### src/rtl/freq_gate_gen_if.sv
// freq_gate_gen_if: control and status bundle between a measurement controller and freq_gate_gen
interface freq_gate_gen_if #(
    parameter int CNT_W = 32,
    parameter int SEQ_W = 16
);
    logic             start;
    logic             continuous;
    logic             abort;
    logic [CNT_W-1:0] window_len;
    logic             en_sample;
    logic             busy;
    logic             meas_done;
    logic [CNT_W-1:0] window_cycles;
    logic [SEQ_W-1:0] meas_seq;
    logic             err_zero_len;

    modport master (
        output start, continuous, abort, window_len,
        input  en_sample, busy, meas_done, window_cycles, meas_seq, err_zero_len
    );
    modport slave (
        input  start, continuous, abort, window_len,
        output en_sample, busy, meas_done, window_cycles, meas_seq, err_zero_len
    );
endinterface

### src/rtl/freq_gate_gen.sv
// freq_gate_gen: programmable-length measurement gate with settle interval and completion pulse
module freq_gate_gen #(
    parameter int CNT_W         = 32,
    parameter int SETTLE_CYCLES = 16,
    parameter int SEQ_W         = 16
) (
    input  logic           clk,
    input  logic           sys_if_rstn,
    freq_gate_gen_if.slave ctl
);
    localparam int SW = $clog2(SETTLE_CYCLES + 1);
    localparam logic [SW-1:0] S_LOAD = SW'(SETTLE_CYCLES);

    typedef enum logic [1:0] {IDLE, WINDOW, SETTLE, DONE} state_t;

    state_t           state_q, state_d;
    logic [CNT_W-1:0] wcnt_q, wcnt_d, wc_q, wc_d;
    logic [SW-1:0]    scnt_q, scnt_d;
    logic [SEQ_W-1:0] seq_q, seq_d;
    logic             en_q, en_d, busy_q, busy_d, done_q, done_d, err_q, err_d;
    logic             len_ok, req, launch;

    // a window is requested by start in IDLE or by continuous in DONE; zero length turns it into an error
    assign len_ok = ctl.window_len != '0;
    assign req    = (state_q == IDLE && ctl.start) || (state_q == DONE && ctl.continuous);
    assign launch = req && len_ok && !ctl.abort;

    // state and registered outputs; async reset drops the gate without waiting for a clock
    always_ff @(posedge clk or negedge sys_if_rstn) begin
        if (!sys_if_rstn) begin
            state_q <= IDLE;
            wcnt_q  <= '0;
            scnt_q  <= '0;
            wc_q    <= '0;
            seq_q   <= '0;
            en_q    <= 1'b0;
            busy_q  <= 1'b0;
            done_q  <= 1'b0;
            err_q   <= 1'b0;
        end else begin
            state_q <= state_d;
            wcnt_q  <= wcnt_d;
            scnt_q  <= scnt_d;
            wc_q    <= wc_d;
            seq_q   <= seq_d;
            en_q    <= en_d;
            busy_q  <= busy_d;
            done_q  <= done_d;
            err_q   <= err_d;
        end
    end

    // next state; abort overrides every forward transition
    always_comb begin
        state_d = state_q;
        case (state_q)
            WINDOW:  state_d = ctl.abort ? IDLE : (wcnt_q == CNT_W'(1) ? SETTLE : WINDOW);
            SETTLE:  state_d = ctl.abort ? IDLE : (scnt_q == SW'(1) ? DONE : SETTLE);
            default: state_d = launch ? WINDOW : IDLE;
        endcase
    end

    // counters and output next values, decoded from the upcoming state so outputs stay registered
    always_comb begin
        wcnt_d = launch ? ctl.window_len : (state_q == WINDOW ? wcnt_q - CNT_W'(1) : wcnt_q);
        scnt_d = (state_q == WINDOW && state_d == SETTLE) ? S_LOAD :
                 (state_q == SETTLE ? scnt_q - SW'(1) : scnt_q);
        wc_d   = launch ? ctl.window_len : wc_q;
        en_d   = state_d == WINDOW;
        busy_d = state_d != IDLE;
        done_d = state_q == SETTLE && state_d == DONE;
        seq_d  = done_d ? seq_q + SEQ_W'(1) : seq_q;
        err_d  = req && !len_ok;
    end

    assign ctl.en_sample     = en_q;
    assign ctl.busy          = busy_q;
    assign ctl.meas_done     = done_q;
    assign ctl.window_cycles = wc_q;
    assign ctl.meas_seq      = seq_q;
    assign ctl.err_zero_len  = err_q;
endmodule
### src/flat_wrapper.sv
// flat-port wrapper written by rule: the top's interface ports become plain ports
module freq_gate_gen_flat 
#(
    parameter int CNT_W         = 32,
    parameter int SETTLE_CYCLES = 16,
    parameter int SEQ_W         = 16
)
  (clk, sys_if_rstn, ctl_start, ctl_continuous, ctl_abort, ctl_window_len, ctl_en_sample, ctl_busy, ctl_meas_done, ctl_window_cycles, ctl_meas_seq, ctl_err_zero_len);
  freq_gate_gen_if #(.CNT_W(CNT_W), .SEQ_W(SEQ_W)) ctl_i ();
  input  logic clk;
  input  logic sys_if_rstn;
  input wire logic [$bits(ctl_i.start)-1:0] ctl_start;
  input wire logic [$bits(ctl_i.continuous)-1:0] ctl_continuous;
  input wire logic [$bits(ctl_i.abort)-1:0] ctl_abort;
  input wire logic [$bits(ctl_i.window_len)-1:0] ctl_window_len;
  output wire logic [$bits(ctl_i.en_sample)-1:0] ctl_en_sample;
  output wire logic [$bits(ctl_i.busy)-1:0] ctl_busy;
  output wire logic [$bits(ctl_i.meas_done)-1:0] ctl_meas_done;
  output wire logic [$bits(ctl_i.window_cycles)-1:0] ctl_window_cycles;
  output wire logic [$bits(ctl_i.meas_seq)-1:0] ctl_meas_seq;
  output wire logic [$bits(ctl_i.err_zero_len)-1:0] ctl_err_zero_len;
  assign ctl_i.start = ctl_start;
  assign ctl_i.continuous = ctl_continuous;
  assign ctl_i.abort = ctl_abort;
  assign ctl_i.window_len = ctl_window_len;
  assign ctl_en_sample = ctl_i.en_sample;
  assign ctl_busy = ctl_i.busy;
  assign ctl_meas_done = ctl_i.meas_done;
  assign ctl_window_cycles = ctl_i.window_cycles;
  assign ctl_meas_seq = ctl_i.meas_seq;
  assign ctl_err_zero_len = ctl_i.err_zero_len;
  freq_gate_gen #(.CNT_W(CNT_W), .SETTLE_CYCLES(SETTLE_CYCLES), .SEQ_W(SEQ_W)) u_core (.clk(clk), .sys_if_rstn(sys_if_rstn), .ctl(ctl_i));
endmodule
### config.mk
export PLATFORM = ihp-sg13g2
export DESIGN_NAME = freq_gate_gen_flat
export DESIGN_NICKNAME = d
export VERILOG_FILES = /design/src/rtl/freq_gate_gen_if.sv /design/src/rtl/freq_gate_gen.sv /design/src/flat_wrapper.sv
export SDC_FILE = /design/constraint.sdc
export NUM_CORES = 1
export LEC_CHECK = 0
export BUFFER_PORTS_ARGS = -buffer_cell sg13g2_buf_2
export CORE_UTILIZATION = 30
export CTS_CLUSTER_SIZE = 8
export DETAILED_ROUTE_END_ITERATION = 16
export GPL_ROUTABILITY_DRIVEN = 0
export GPL_TIMING_DRIVEN = 0
export PLACE_DENSITY = 0.59
export SYNTH_ARGS = -nofsm -noshare
export SYNTH_HDL_FRONTEND = slang
export SYNTH_SLANG_ARGS = --single-unit
export TNS_END_PERCENT = 10
### constraint.sdc
create_clock -name clk -period 1.2 [get_ports clk]
set_input_delay 0.18 -clock clk [delete_from_list [all_inputs] [get_ports clk]]
set_output_delay 0.18 -clock clk [all_outputs]
set_load 0.05 [all_outputs]
==> results of run 1 <==
[placed cells by master, fill, tap and decap left out, drive strengths merged, types with 16 or more instances in the layout]
master    n
dfrbpq   91
nand2    31
nor2     18
buf     194
nand3b   18
xnor2    17
nor4     26
inv      37
nand3    29
nand2b   16
o21ai    27
[final cells by class]
| type | count | area [µm²] | area share |
|---|---|---|---|
| inverters | 32 | 176 | 0.0169 |
| flip-flops and latches | 91 | 4490 | 0.430 |
| plain buffers | 14 | 181 | 0.0174 |
| clock inverters | 5 | 27.2 | 0.00261 |
| repair buffers | 163 | 1580 | 0.152 |
| clock buffers | 17 | 749 | 0.0718 |
| multi-input cells | 284 | 3240 | 0.310 |
[timing repair]
action,4_1_cts,5_1_grt
setup endpoints to repair,83,79
setup buffers,23,27
pin swaps,21,20
gates resized for setup,71,31
hold buffers,0,0
[worst reg2reg max path: cells and delay by family (launching register included)]
kind / cells / stage delay (ns)
simple gates: 3 / 0.55
buf+inv: 1 / 0.15
xor+xnor: 1 / 0.13
flops: 1 / 0.19
mux: 1 / 0.12
[through the flow]
stage / setup slack (ns) / hold WS [ns] / setup TNS (ns) / total power, W / utilization
after floorplan: -0.108 / 0.233 / -1.49 / 0.00583 / -
after global placement: -0.670 / 0.270 / -73.34 / 0.00626 / 0.337
after detailed placement: -0.835 / 0.275 / -45.69 / 0.00631 / 0.344
after CTS: -0.0779 / 0.0257 / -0.798 / 0.00944 / 0.398
after global routing: -0.177 / 0.0298 / -6.78 / 0.00985 / 0.411
final: -0.0729 / 0.0389 / -1.01 / 0.00947 / 0.411
[state kept, by name, summed over array words and instances (netlist names)]
name,cells
u_core.ctl.busy,1
u_core.ctl.en_sample,1
u_core.ctl.err_zero_len,1
u_core.ctl.meas_done,1
u_core.ctl.meas_seq,16
u_core.ctl.window_cycles,32
u_core.scnt_q,5
u_core.state_q,2
u_core.wcnt_q,32
[kinds of logic (layout without fill, tap and decap cells)]
kind of cell / Yosys count / after routing
buffers and inverters: 47 / 231
AOI/OAI and AO/OA: 41 / 41
and+or+nand+nor: 206 / 206
xor gates and xnor gates: 22 / 22
muxes: 15 / 15
DFF: 91 / 91
[worst paths after layout]
check | from | endpoint | depth (start not counted)
max | u_core.wcnt_q[2] | u_core.wcnt_q[19] | 6
min | ctl_abort | u_core.state_q[1] | 2
max reg2reg | u_core.wcnt_q[2] | u_core.wcnt_q[19] | 6
min reg2reg | u_core.ctl.meas_seq[15] | u_core.ctl.meas_seq[15] | 1
max in group asynchronous | sys_if_rstn | u_core.ctl.window_cycles[1] | 5
min in group asynchronous | sys_if_rstn | u_core.ctl.window_cycles[3] | 2
[metal layers]
metal   track usage  vias up  share of wire  wire length (µm)
Metal1            -     1915              -                 -
Metal2        0.148     1679           0.51              9230
Metal3        0.107       67           0.46              8360
Metal4            0        0          0.022               401
Metal5            0        -              0                 0
[power groups by stage]
| stage | clock [W] | combinational, W | sequential (W) |
|---|---|---|---|
| global route | 0.00315 | 0.00164 | 0.00505 |
| detailed placement | 0 | 0.00131 | 0.00499 |
| finish | 0.00295 | 0.00151 | 0.00501 |
| floorplan | 0 | 0.000520 | 0.00531 |
| CTS | 0.00302 | 0.00143 | 0.00499 |
| global placement | 0 | 0.00127 | 0.00499 |
[synth_stat cells]
library cell / n / share of area
a21o_1: 1 / 0.0016
a21oi_1: 7 / 0.0082
a221oi_1: 2 / 0.0038
a22oi_1: 4 / 0.0056
and2_1: 10 / 0.012
and3_1: 2 / 0.0033
and4_1: 3 / 0.0056
buf_1: 15 / 0.014
dfrbpq_1: 91 / 0.58
inv_1: 32 / 0.023
mux2_1: 15 / 0.035
nand2_1: 31 / 0.029
nand2b_1: 15 / 0.018
nand2b_2: 1 / 0.0019
nand3_1: 29 / 0.034
nand3b_1: 18 / 0.030
nand4_1: 13 / 0.018
nor2_1: 18 / 0.017
nor2b_1: 5 / 0.0059
nor3_1: 15 / 0.018
nor4_1: 25 / 0.035
nor4_2: 1 / 0.0028
o21ai_1: 27 / 0.032
or2_1: 9 / 0.011
or3_1: 8 / 0.013
or3_2: 1 / 0.0019
or4_1: 2 / 0.0038
xnor2_1: 17 / 0.032
xor2_1: 5 / 0.0094
==> key figures, run 1 <==
Flow run
  – Max cap viols: 0

Global route
  – Largest net degree at the start of global routing: 17
  – All-Layer GR Usage: 0.0627
  – Total grt overflow: 0
  – Number of global-route vias before repair: 3895
  – Antenna violations before repair: 0
  – First-pass GRT wire length: 27000 µm

Run status
  – Status: finished, violations left
  – Failing checks: max-fanout violations, negative setup slack

Die
  – Io pins: 89
  – Starting Density: 0.305
  – Die X-Extent: 195 µm
  – Die ar.: 0.0382 mm²
  – Cell row count: 42
  – Die height: 195 µm
  – Number of well taps: 0
  – Core ar.: 0.0254 mm²

Worst setup path
  – Crit path buf inv count: 1
  – Worst-path cell chain: or4_1, nor4_2, buf_2, nand4_1, xnor2_1, mux2_1
  – Crit path kind: flop to flop
  – WP data arrival: 1.45 ns
  – Crit path max fanout: 6
  – Worst reg2reg setup slack: -0.07 ns
  – Critical path's largest stage delay: 0.26 ns
  – Worst Setup End Kind: flop
  – Slowest-stage cell, CP: or4_1
  – CP Data Required Time: 1.37 ns
  – CP Launch Type: flop
  – Delay-heaviest family, CP: simple AND/OR/NAND/NOR gates

Yosys
  – Sequential cell area fraction in the yosys report: 0.577
  – Area share of xor/xnor cells in the synthesized design: 0.0413
  – Synth Area per Inst: 18.3 µm²
  – Simple-gate share of the synthesized area: 0.259
  – Yosys reg bits: 91
  – Syn Inst Count: 422
  – Synth unique cells: 29
  – Post-synthesis mux area share: 0.0352
  – Compound-Gate Fraction of Synth Area: 0.0509
  – Synth Net Count: 459
  – Ys Warns: 1
  – Largest family of logic cells by synthesized area: simple AND/OR/NAND/NOR gates
  – Cell area after synthesis: 0.00773 mm²

Placement
  – PortBufs: 88
  – Placed Instances: 535
  – Hpwl dp: 13200 µm
  – Placed cell area: 0.00873 mm²

Clock network
  – H-tree lvl count: 4
  – Clock sink count: 91
  – CTS Buf Count: 17
  – TritonCTS clock tree: built
  – Worst skew pair latency: 0.30 ns
  – Clock buffer depth: 2
  – Clock slew seen by the registers of the worst setup and hold paths: 0.03 ns
  – Root Buffer: buf_8

Power
  – Comb power frac: 0.160
  – Switching Power: 0.00210 W
  – Internal power: 0.00737 W
  – Max VDD drop: 32400 µV
  – Clock share of power: 0.311
  – Sequential share of power: 0.529
  – Pwr/cell area: 907 mW/mm²
  – Sw Share: 0.222
  – Leakage Power: 1000 nW

STA
  – Slew HR: 0.897
  – Max-fanout violation count: 1
  – Minimum clock period: 1.27 ns
  – FMAX: 786 MHz
  – Final Hold Vio Count: 0
  – Setup Skew: 0.0108 ns
  – Endpoints failing setup: 35
  – Final Slew Violations: 0
  – Worst Tran Pin Value: 0.257 ns
  – Final Cycle Share: 1.06
  – Min setup slack post-route: -0.0729 ns
  – Unrepaired setup endpoints after global routing: true

Drt
  – Final WL: 18000 µm
  – Initial DRC count: 196
  – Vias per cell: 6.04
  – DRT Pass-1 Iters: 4
  – DR vias: 3661
  – DRC violation count after routing: 0
  – Drt wl/cell: 29.7 µm
  – Post-route ant nets: 0

Finish
  – Post-route cell area: 0.0104 mm²
  – Area Growth Syn to Fin: 35.1%
  – Layout filler cell count: 1555
  – Finished Layout Cells: 606
  – Share of layout cells above drive strength 1: 0.320
  – Nets: 640
  – N_diodes: 0

Worst hold path
  – Worst min path class: primary input to flop
(Power assumes the default switching activity.)
==> run 2: changes to the inputs <==
--- a/config.mk
+++ b/config.mk
@@ -11,7 +11,8 @@
 export DETAILED_ROUTE_END_ITERATION = 16
 export GPL_ROUTABILITY_DRIVEN = 0
 export GPL_TIMING_DRIVEN = 0
-export PLACE_DENSITY = 0.59
+export PLACE_DENSITY = 0.57
+export SETUP_SLACK_MARGIN = 0.2
 export SYNTH_ARGS = -nofsm -noshare
 export SYNTH_HDL_FRONTEND = slang
 export SYNTH_SLANG_ARGS = --single-unit
==> constraint.sdc (replaced) <==
create_clock -name clk -period 1.4 [get_ports clk]
set_input_delay 0.21 -clock clk [delete_from_list [all_inputs] [get_ports clk]]
set_output_delay 0.21 -clock clk [all_outputs]
set_load 0.05 [all_outputs]
==> key figures, run 2 (synthesis gave the netlist of run 1 again) <==
Finish
  – Multi-input gate area: 0.00321 mm²
  – Share of layout cells above drive strength 1: 0.300
  – Sequential cell area: 0.00448 mm²
  – N_diodes: 0
  – Post-route cell area: 0.0105 mm²
  – Final core utilization: 0.416
  – Finished Layout Cells: 603
  – Layout filler cell count: 1536
  – Area Growth Syn to Fin: 36.5%
  – Nets: 637
  – Commonest non-fill, non-tap cells in the layout: 96 x buf_2, 80 x dfrbpq_1, 52 x buf_1, 36 x inv_1, 29 x nand3_1
  – Most common cell after layout, fill and taps aside: buf_2

STA
  – Worst Tran Pin Value: 0.284 ns
  – Setup TNS Final: 0 ns
  – Final Slew Violations: 0
  – Slew HR: 0.887
  – Final Cycle Share: 0.948
  – Max-fanout violation count: 1
  – Endpoints failing setup: 0
  – Final Hold Vio Count: 0
  – Minimum clock period: 1.33 ns
  – Setup Skew: 0.00386 ns
  – Min setup slack post-route: 0.0724 ns
  – Unrepaired setup endpoints after global routing: true
  – FMAX: 753 MHz

Drt
  – Drt wl/cell: 29.6 µm
  – DRC violation count after routing: 0
  – DRT Metal2 WL: 8930 µm
  – Initial DRC count: 176
  – Metal3 WL: 8390 µm
  – Post-route ant nets: 0
  – Vias per cell: 6.18
  – Final WL: 17900 µm
  – WL Metal4: 554 µm
  – DRT Pass-1 Iters: 4
  – DR vias: 3724

Worst setup path
  – Worst Setup End Kind: flop
  – R2R Path Start: u_core.state_q[0]
  – CP Data Required Time: 1.57 ns
  – WP data arrival: 1.50 ns
  – Crit path max fanout: 6
  – Reg2reg end: u_core.ctl.err_zero_len
  – Worst reg2reg setup slack: 0.07 ns
  – Crit path kind: flop to flop
  – R2R depth: 15
  – CP Launch Type: flop

Global route
  – Largest net degree at the start of global routing: 17
  – Number of global-route vias before repair: 3798
  – First-pass GRT wire length: 26200 µm
  – All-Layer GR Usage: 0.0612
  – Antenna violations before repair: 0
  – Total grt overflow: 0

Flow run
  – Max cap viols: 0

Placement
  – Hpwl dp: 13200 µm
  – Placed Instances: 536
  – Pre-CTS setup slack: -0.691 ns
  – Placed cell area: 0.00873 mm²
  – PortBufs: 88

Clock network
  – Worst skew pair latency: 0.30 ns
  – Clock slew seen by the registers of the worst setup and hold paths: 0.03 ns
  – TritonCTS clock tree: built
  – H-tree lvl count: 4
  – Root Buffer: buf_8
  – Clock sink count: 91
  – Clock buffer depth: 2
  – CTS Buf Count: 17

Run status
  – Failing checks: max-fanout violations
  – Status: finished, violations left

Die
  – Core ar.: 0.0254 mm²
  – Cell row count: 42
  – Starting Density: 0.305
  – Number of well taps: 0
  – Die height: 195 µm
  – Die X-Extent: 195 µm
  – Die ar.: 0.0382 mm²
  – Io pins: 89

Worst hold path
  – Worst hold stages: 2
  – Min-delay src: ctl_abort
  – Worst min path class: primary input to flop
  – WHS Endpoint: u_core.state_q[1]

Power
  – Pwr/cell area: 768 mW/mm²
  – Leakage Power: 1000 nW
  – Max VDD drop: 14900 µV
run 2: metrics by stage:
stage,total power [W],hold slack [ns]
2_1_floorplan,0.00499,0.263
3_3_place_gp,0.00537,0.270
3_5_place_dp,0.00540,0.272
4_1_cts,0.00808,0.0631
5_1_grt,0.00839,0.0626
6_report,0.00810,0.0822
run 2: layout make-up:
type,count,area share
Inverter,32,0.0167
Timing Repair Buffer,159,0.157
Clock buffer,17,0.0711
Buffer,15,0.0236
Clock inverter,5,0.00258
Multi-Input combinational cell,284,0.305
Sequential cell,91,0.425
run 2: worst max-delay path, cell delays in order, from the launching register on:
cell and delay [ns]:
dfrbpq_2 0.21, nor2_2 0.07, nand2_2 0.06, buf_1 0.07
buf_1 0.06, buf_1 0.06, buf_1 0.07, buf_1 0.06
buf_1 0.06, buf_1 0.06, buf_1 0.06, buf_1 0.07
buf_1 0.07, buf_1 0.08, buf_1 0.07, a21oi_1 0.07
run 2: power breakdown:
group          internal [W]  switching, W
Clock               0.00172      0.000803
Sequential          0.00406      0.000222
Combinational      0.000530      0.000760
Total               0.00631       0.00178
run 2: how the worst max path moves through the flow:
stage	startpoint	endpoint	slack (ns)	cells after the start
global placement	ctl_window_len[19]	u_core.ctl.busy	-0.53	9
detailed placement	ctl_window_len[19]	u_core.ctl.busy	-0.69	11
CTS	u_core.state_q[1]	u_core.ctl.meas_seq[6]	0.11	7
global route	u_core.state_q[0]	u_core.ctl.err_zero_len	-0.0004	15
finish	u_core.state_q[0]	u_core.ctl.err_zero_len	0.07	15
floorplan	u_core.wcnt_q[1]	u_core.wcnt_q[28]	0.09	5
run 2: routing by layer:
metal,track usage,share of wire,vias up
Metal1,-,-,1909
Metal2,0.142,0.50,1730
Metal3,0.106,0.47,85
Metal4,0.000578,0.031,0
Metal5,0,0,-
run 2: timing repair:
item / 4_1_cts / 5_1_grt
setup endpoints to repair: 83 / 91
pin swaps: 16 / 22
hold buffers: 0 / 0
resized for setup: 62 / 30
setup buffers: 27 / 18
==> run 3: changes to the inputs <==
--- a/config.mk
+++ b/config.mk
@@ -10,7 +10,6 @@
 export CTS_CLUSTER_SIZE = 8
 export DETAILED_ROUTE_END_ITERATION = 16
 export GPL_ROUTABILITY_DRIVEN = 0
-export GPL_TIMING_DRIVEN = 0
 export PLACE_DENSITY = 0.57
 export SETUP_SLACK_MARGIN = 0.2
 export SYNTH_ARGS = -nofsm -noshare
==> key figures, run 3 (synthesis gave the netlist of run 1 again) <==
Drt
  – Final WL: 17000 µm
  – DRC violation count after routing: 0
  – DRT Pass-1 Iters: 4
  – Vias per cell: 5.76
  – Post-route ant nets: 0
  – Drt wl/cell: 26.1 µm
  – DR vias: 3742
  – Initial DRC count: 99

STA
  – Max-fanout violation count: 1
  – Final Hold Vio Count: 0
  – Endpoints failing setup: 0
  – Minimum clock period: 1.29 ns
  – FMAX: 775 MHz
  – Slew HR: 0.875
  – Setup Skew: 0.0180 ns
  – Unrepaired setup endpoints after global routing: true
  – WHS: 0.0612 ns
  – Final Slew Violations: 0
  – Final Cycle Share: 0.921
  – Worst Tran Pin Value: 0.313 ns

Clock network
  – Worst skew pair latency: 0.31 ns
  – Clock sink count: 91
  – CTS Buf Count: 17
  – Root Buffer: buf_8
  – Clock slew seen by the registers of the worst setup and hold paths: 0.03 ns
  – TritonCTS clock tree: built
  – Clock buffer depth: 2
  – H-tree lvl count: 4

Power
  – Leakage Power: 993 nW
  – Pwr/cell area: 762 mW/mm²
  – Tot Pwr: 0.00808 W
  – Max VDD drop: 11500 µV

Die
  – Core ar.: 0.0254 mm²
  – Die height: 195 µm
  – Die ar.: 0.0382 mm²
  – Starting Density: 0.305
  – Io pins: 89
  – Die X-Extent: 195 µm
  – Number of well taps: 0
  – Cell row count: 42

Finish
  – Share of layout cells above drive strength 1: 0.275
  – Nets: 684
  – N_diodes: 0
  – Area Growth Syn to Fin: 37.2%
  – Most common cell after layout, fill and taps aside: buf_2
  – Commonest non-fill, non-tap cells in the layout: 109 x buf_2, 96 x buf_1, 78 x dfrbpq_1, 37 x inv_1, 29 x nand3_1
  – Post-route cell area: 0.0106 mm²
  – Finished Layout Cells: 650

Global route
  – Antenna violations before repair: 0
  – Largest net degree at the start of global routing: 17
  – First-pass GRT wire length: 25600 µm
  – All-Layer GR Usage: 0.0582
  – Number of global-route vias before repair: 3881
  – Total grt overflow: 0

Worst hold path
  – Min-delay src: ctl_abort
  – Worst min path class: primary input to flop

Worst setup path
  – CP Launch Type: flop
  – Crit path kind: flop to flop
  – Worst Setup End Kind: flop
  – WP data arrival: 1.46 ns
  – R2R Path Start: u_core.wcnt_q[2]
  – CP Data Required Time: 1.57 ns
  – Crit path max fanout: 4
  – Crit path from: u_core.wcnt_q[2]

Run status
  – Failing checks: max-fanout violations
  – Status: finished, violations left

Flow run
  – Max cap viols: 0

Placement
  – PortBufs: 88
  – Placed cell area: 0.00926 mm²
  – Hpwl dp: 12600 µm
  – Placed Instances: 588
## run 3: changes by cell type in the layout (fill, tap and decap cells not counted), moves of 2 or more
cell,delta
buf_4,-4
dfrbpq_2,+2
nor4_1,+7
buf_16,-5
buf_2,+13
buf_1,+44
dfrbpq_1,-2
nor4_2,-7
## run 3: final cells by class
class | instances | area, µm²
clock buffer | 17 | 749
clock inverter | 5 | 27.2
fill | 1556 | 14800
inverter | 32 | 174
multi-input combinational | 284 | 3140
sequential | 91 | 4480
timing repair buffer | 221 | 2030
## run 3: critical path, stage by stage, from the launching register on
cell and delay, ns:
dfrbpq_2 0.19, or4_1 0.27, nor4_2 0.10, buf_2 0.14
buf_2 0.10, nand4_1 0.16, or2_1 0.16, nand3_1 0.04
## run 3: power breakdown
part           switching (W)  internal (W)  total, W
combinational       0.000758      0.000520   0.00128
clock               0.000806       0.00172   0.00253
sequential          0.000203       0.00407   0.00427
total                0.00177       0.00631   0.00808
## run 3: stage by stage
step	util	setup slack (ns)	TNS, ns
2_1_floorplan	-	0.0918	0
3_3_place_gp	0.365	-0.247	-12.48
3_5_place_dp	0.365	-0.171	-7.81
4_1_cts	0.405	0.144	0
5_1_grt	0.418	0.0180	0
6_report	0.418	0.110	0
## run 3: final timing paths
| kind | cells past startpoint | endpoint | slack (ns) |
|---|---|---|---|
| max | 7 | u_core.wcnt_q[31] | 0.11 |
| min | 2 | u_core.state_q[1] | 0.06 |
| max reg2reg | 7 | u_core.wcnt_q[31] | 0.11 |
| min reg2reg | 1 | u_core.ctl.meas_seq[15] | 0.28 |
| min in group asynchronous | 2 | u_core.ctl.meas_done | 0.31 |
| max in group asynchronous | 3 | u_core.ctl.window_cycles[1] | 0.77 |
## run 3: layer usage
layer   wire length [µm]  track usage  up-vias
Metal1                 -            -     2012
Metal2              9300        0.143     1694
Metal3              7520       0.0947       34
Metal4               138            0        2
Metal5                 7            0        -
## run 3: repair_timing
action	4_1_cts	5_1_grt
cloned	0	0
endpoints found under the setup margin	81	84
hold buffers	0	0
resized for setup	24	22
pin swaps	11	19
setup buffers	12	28
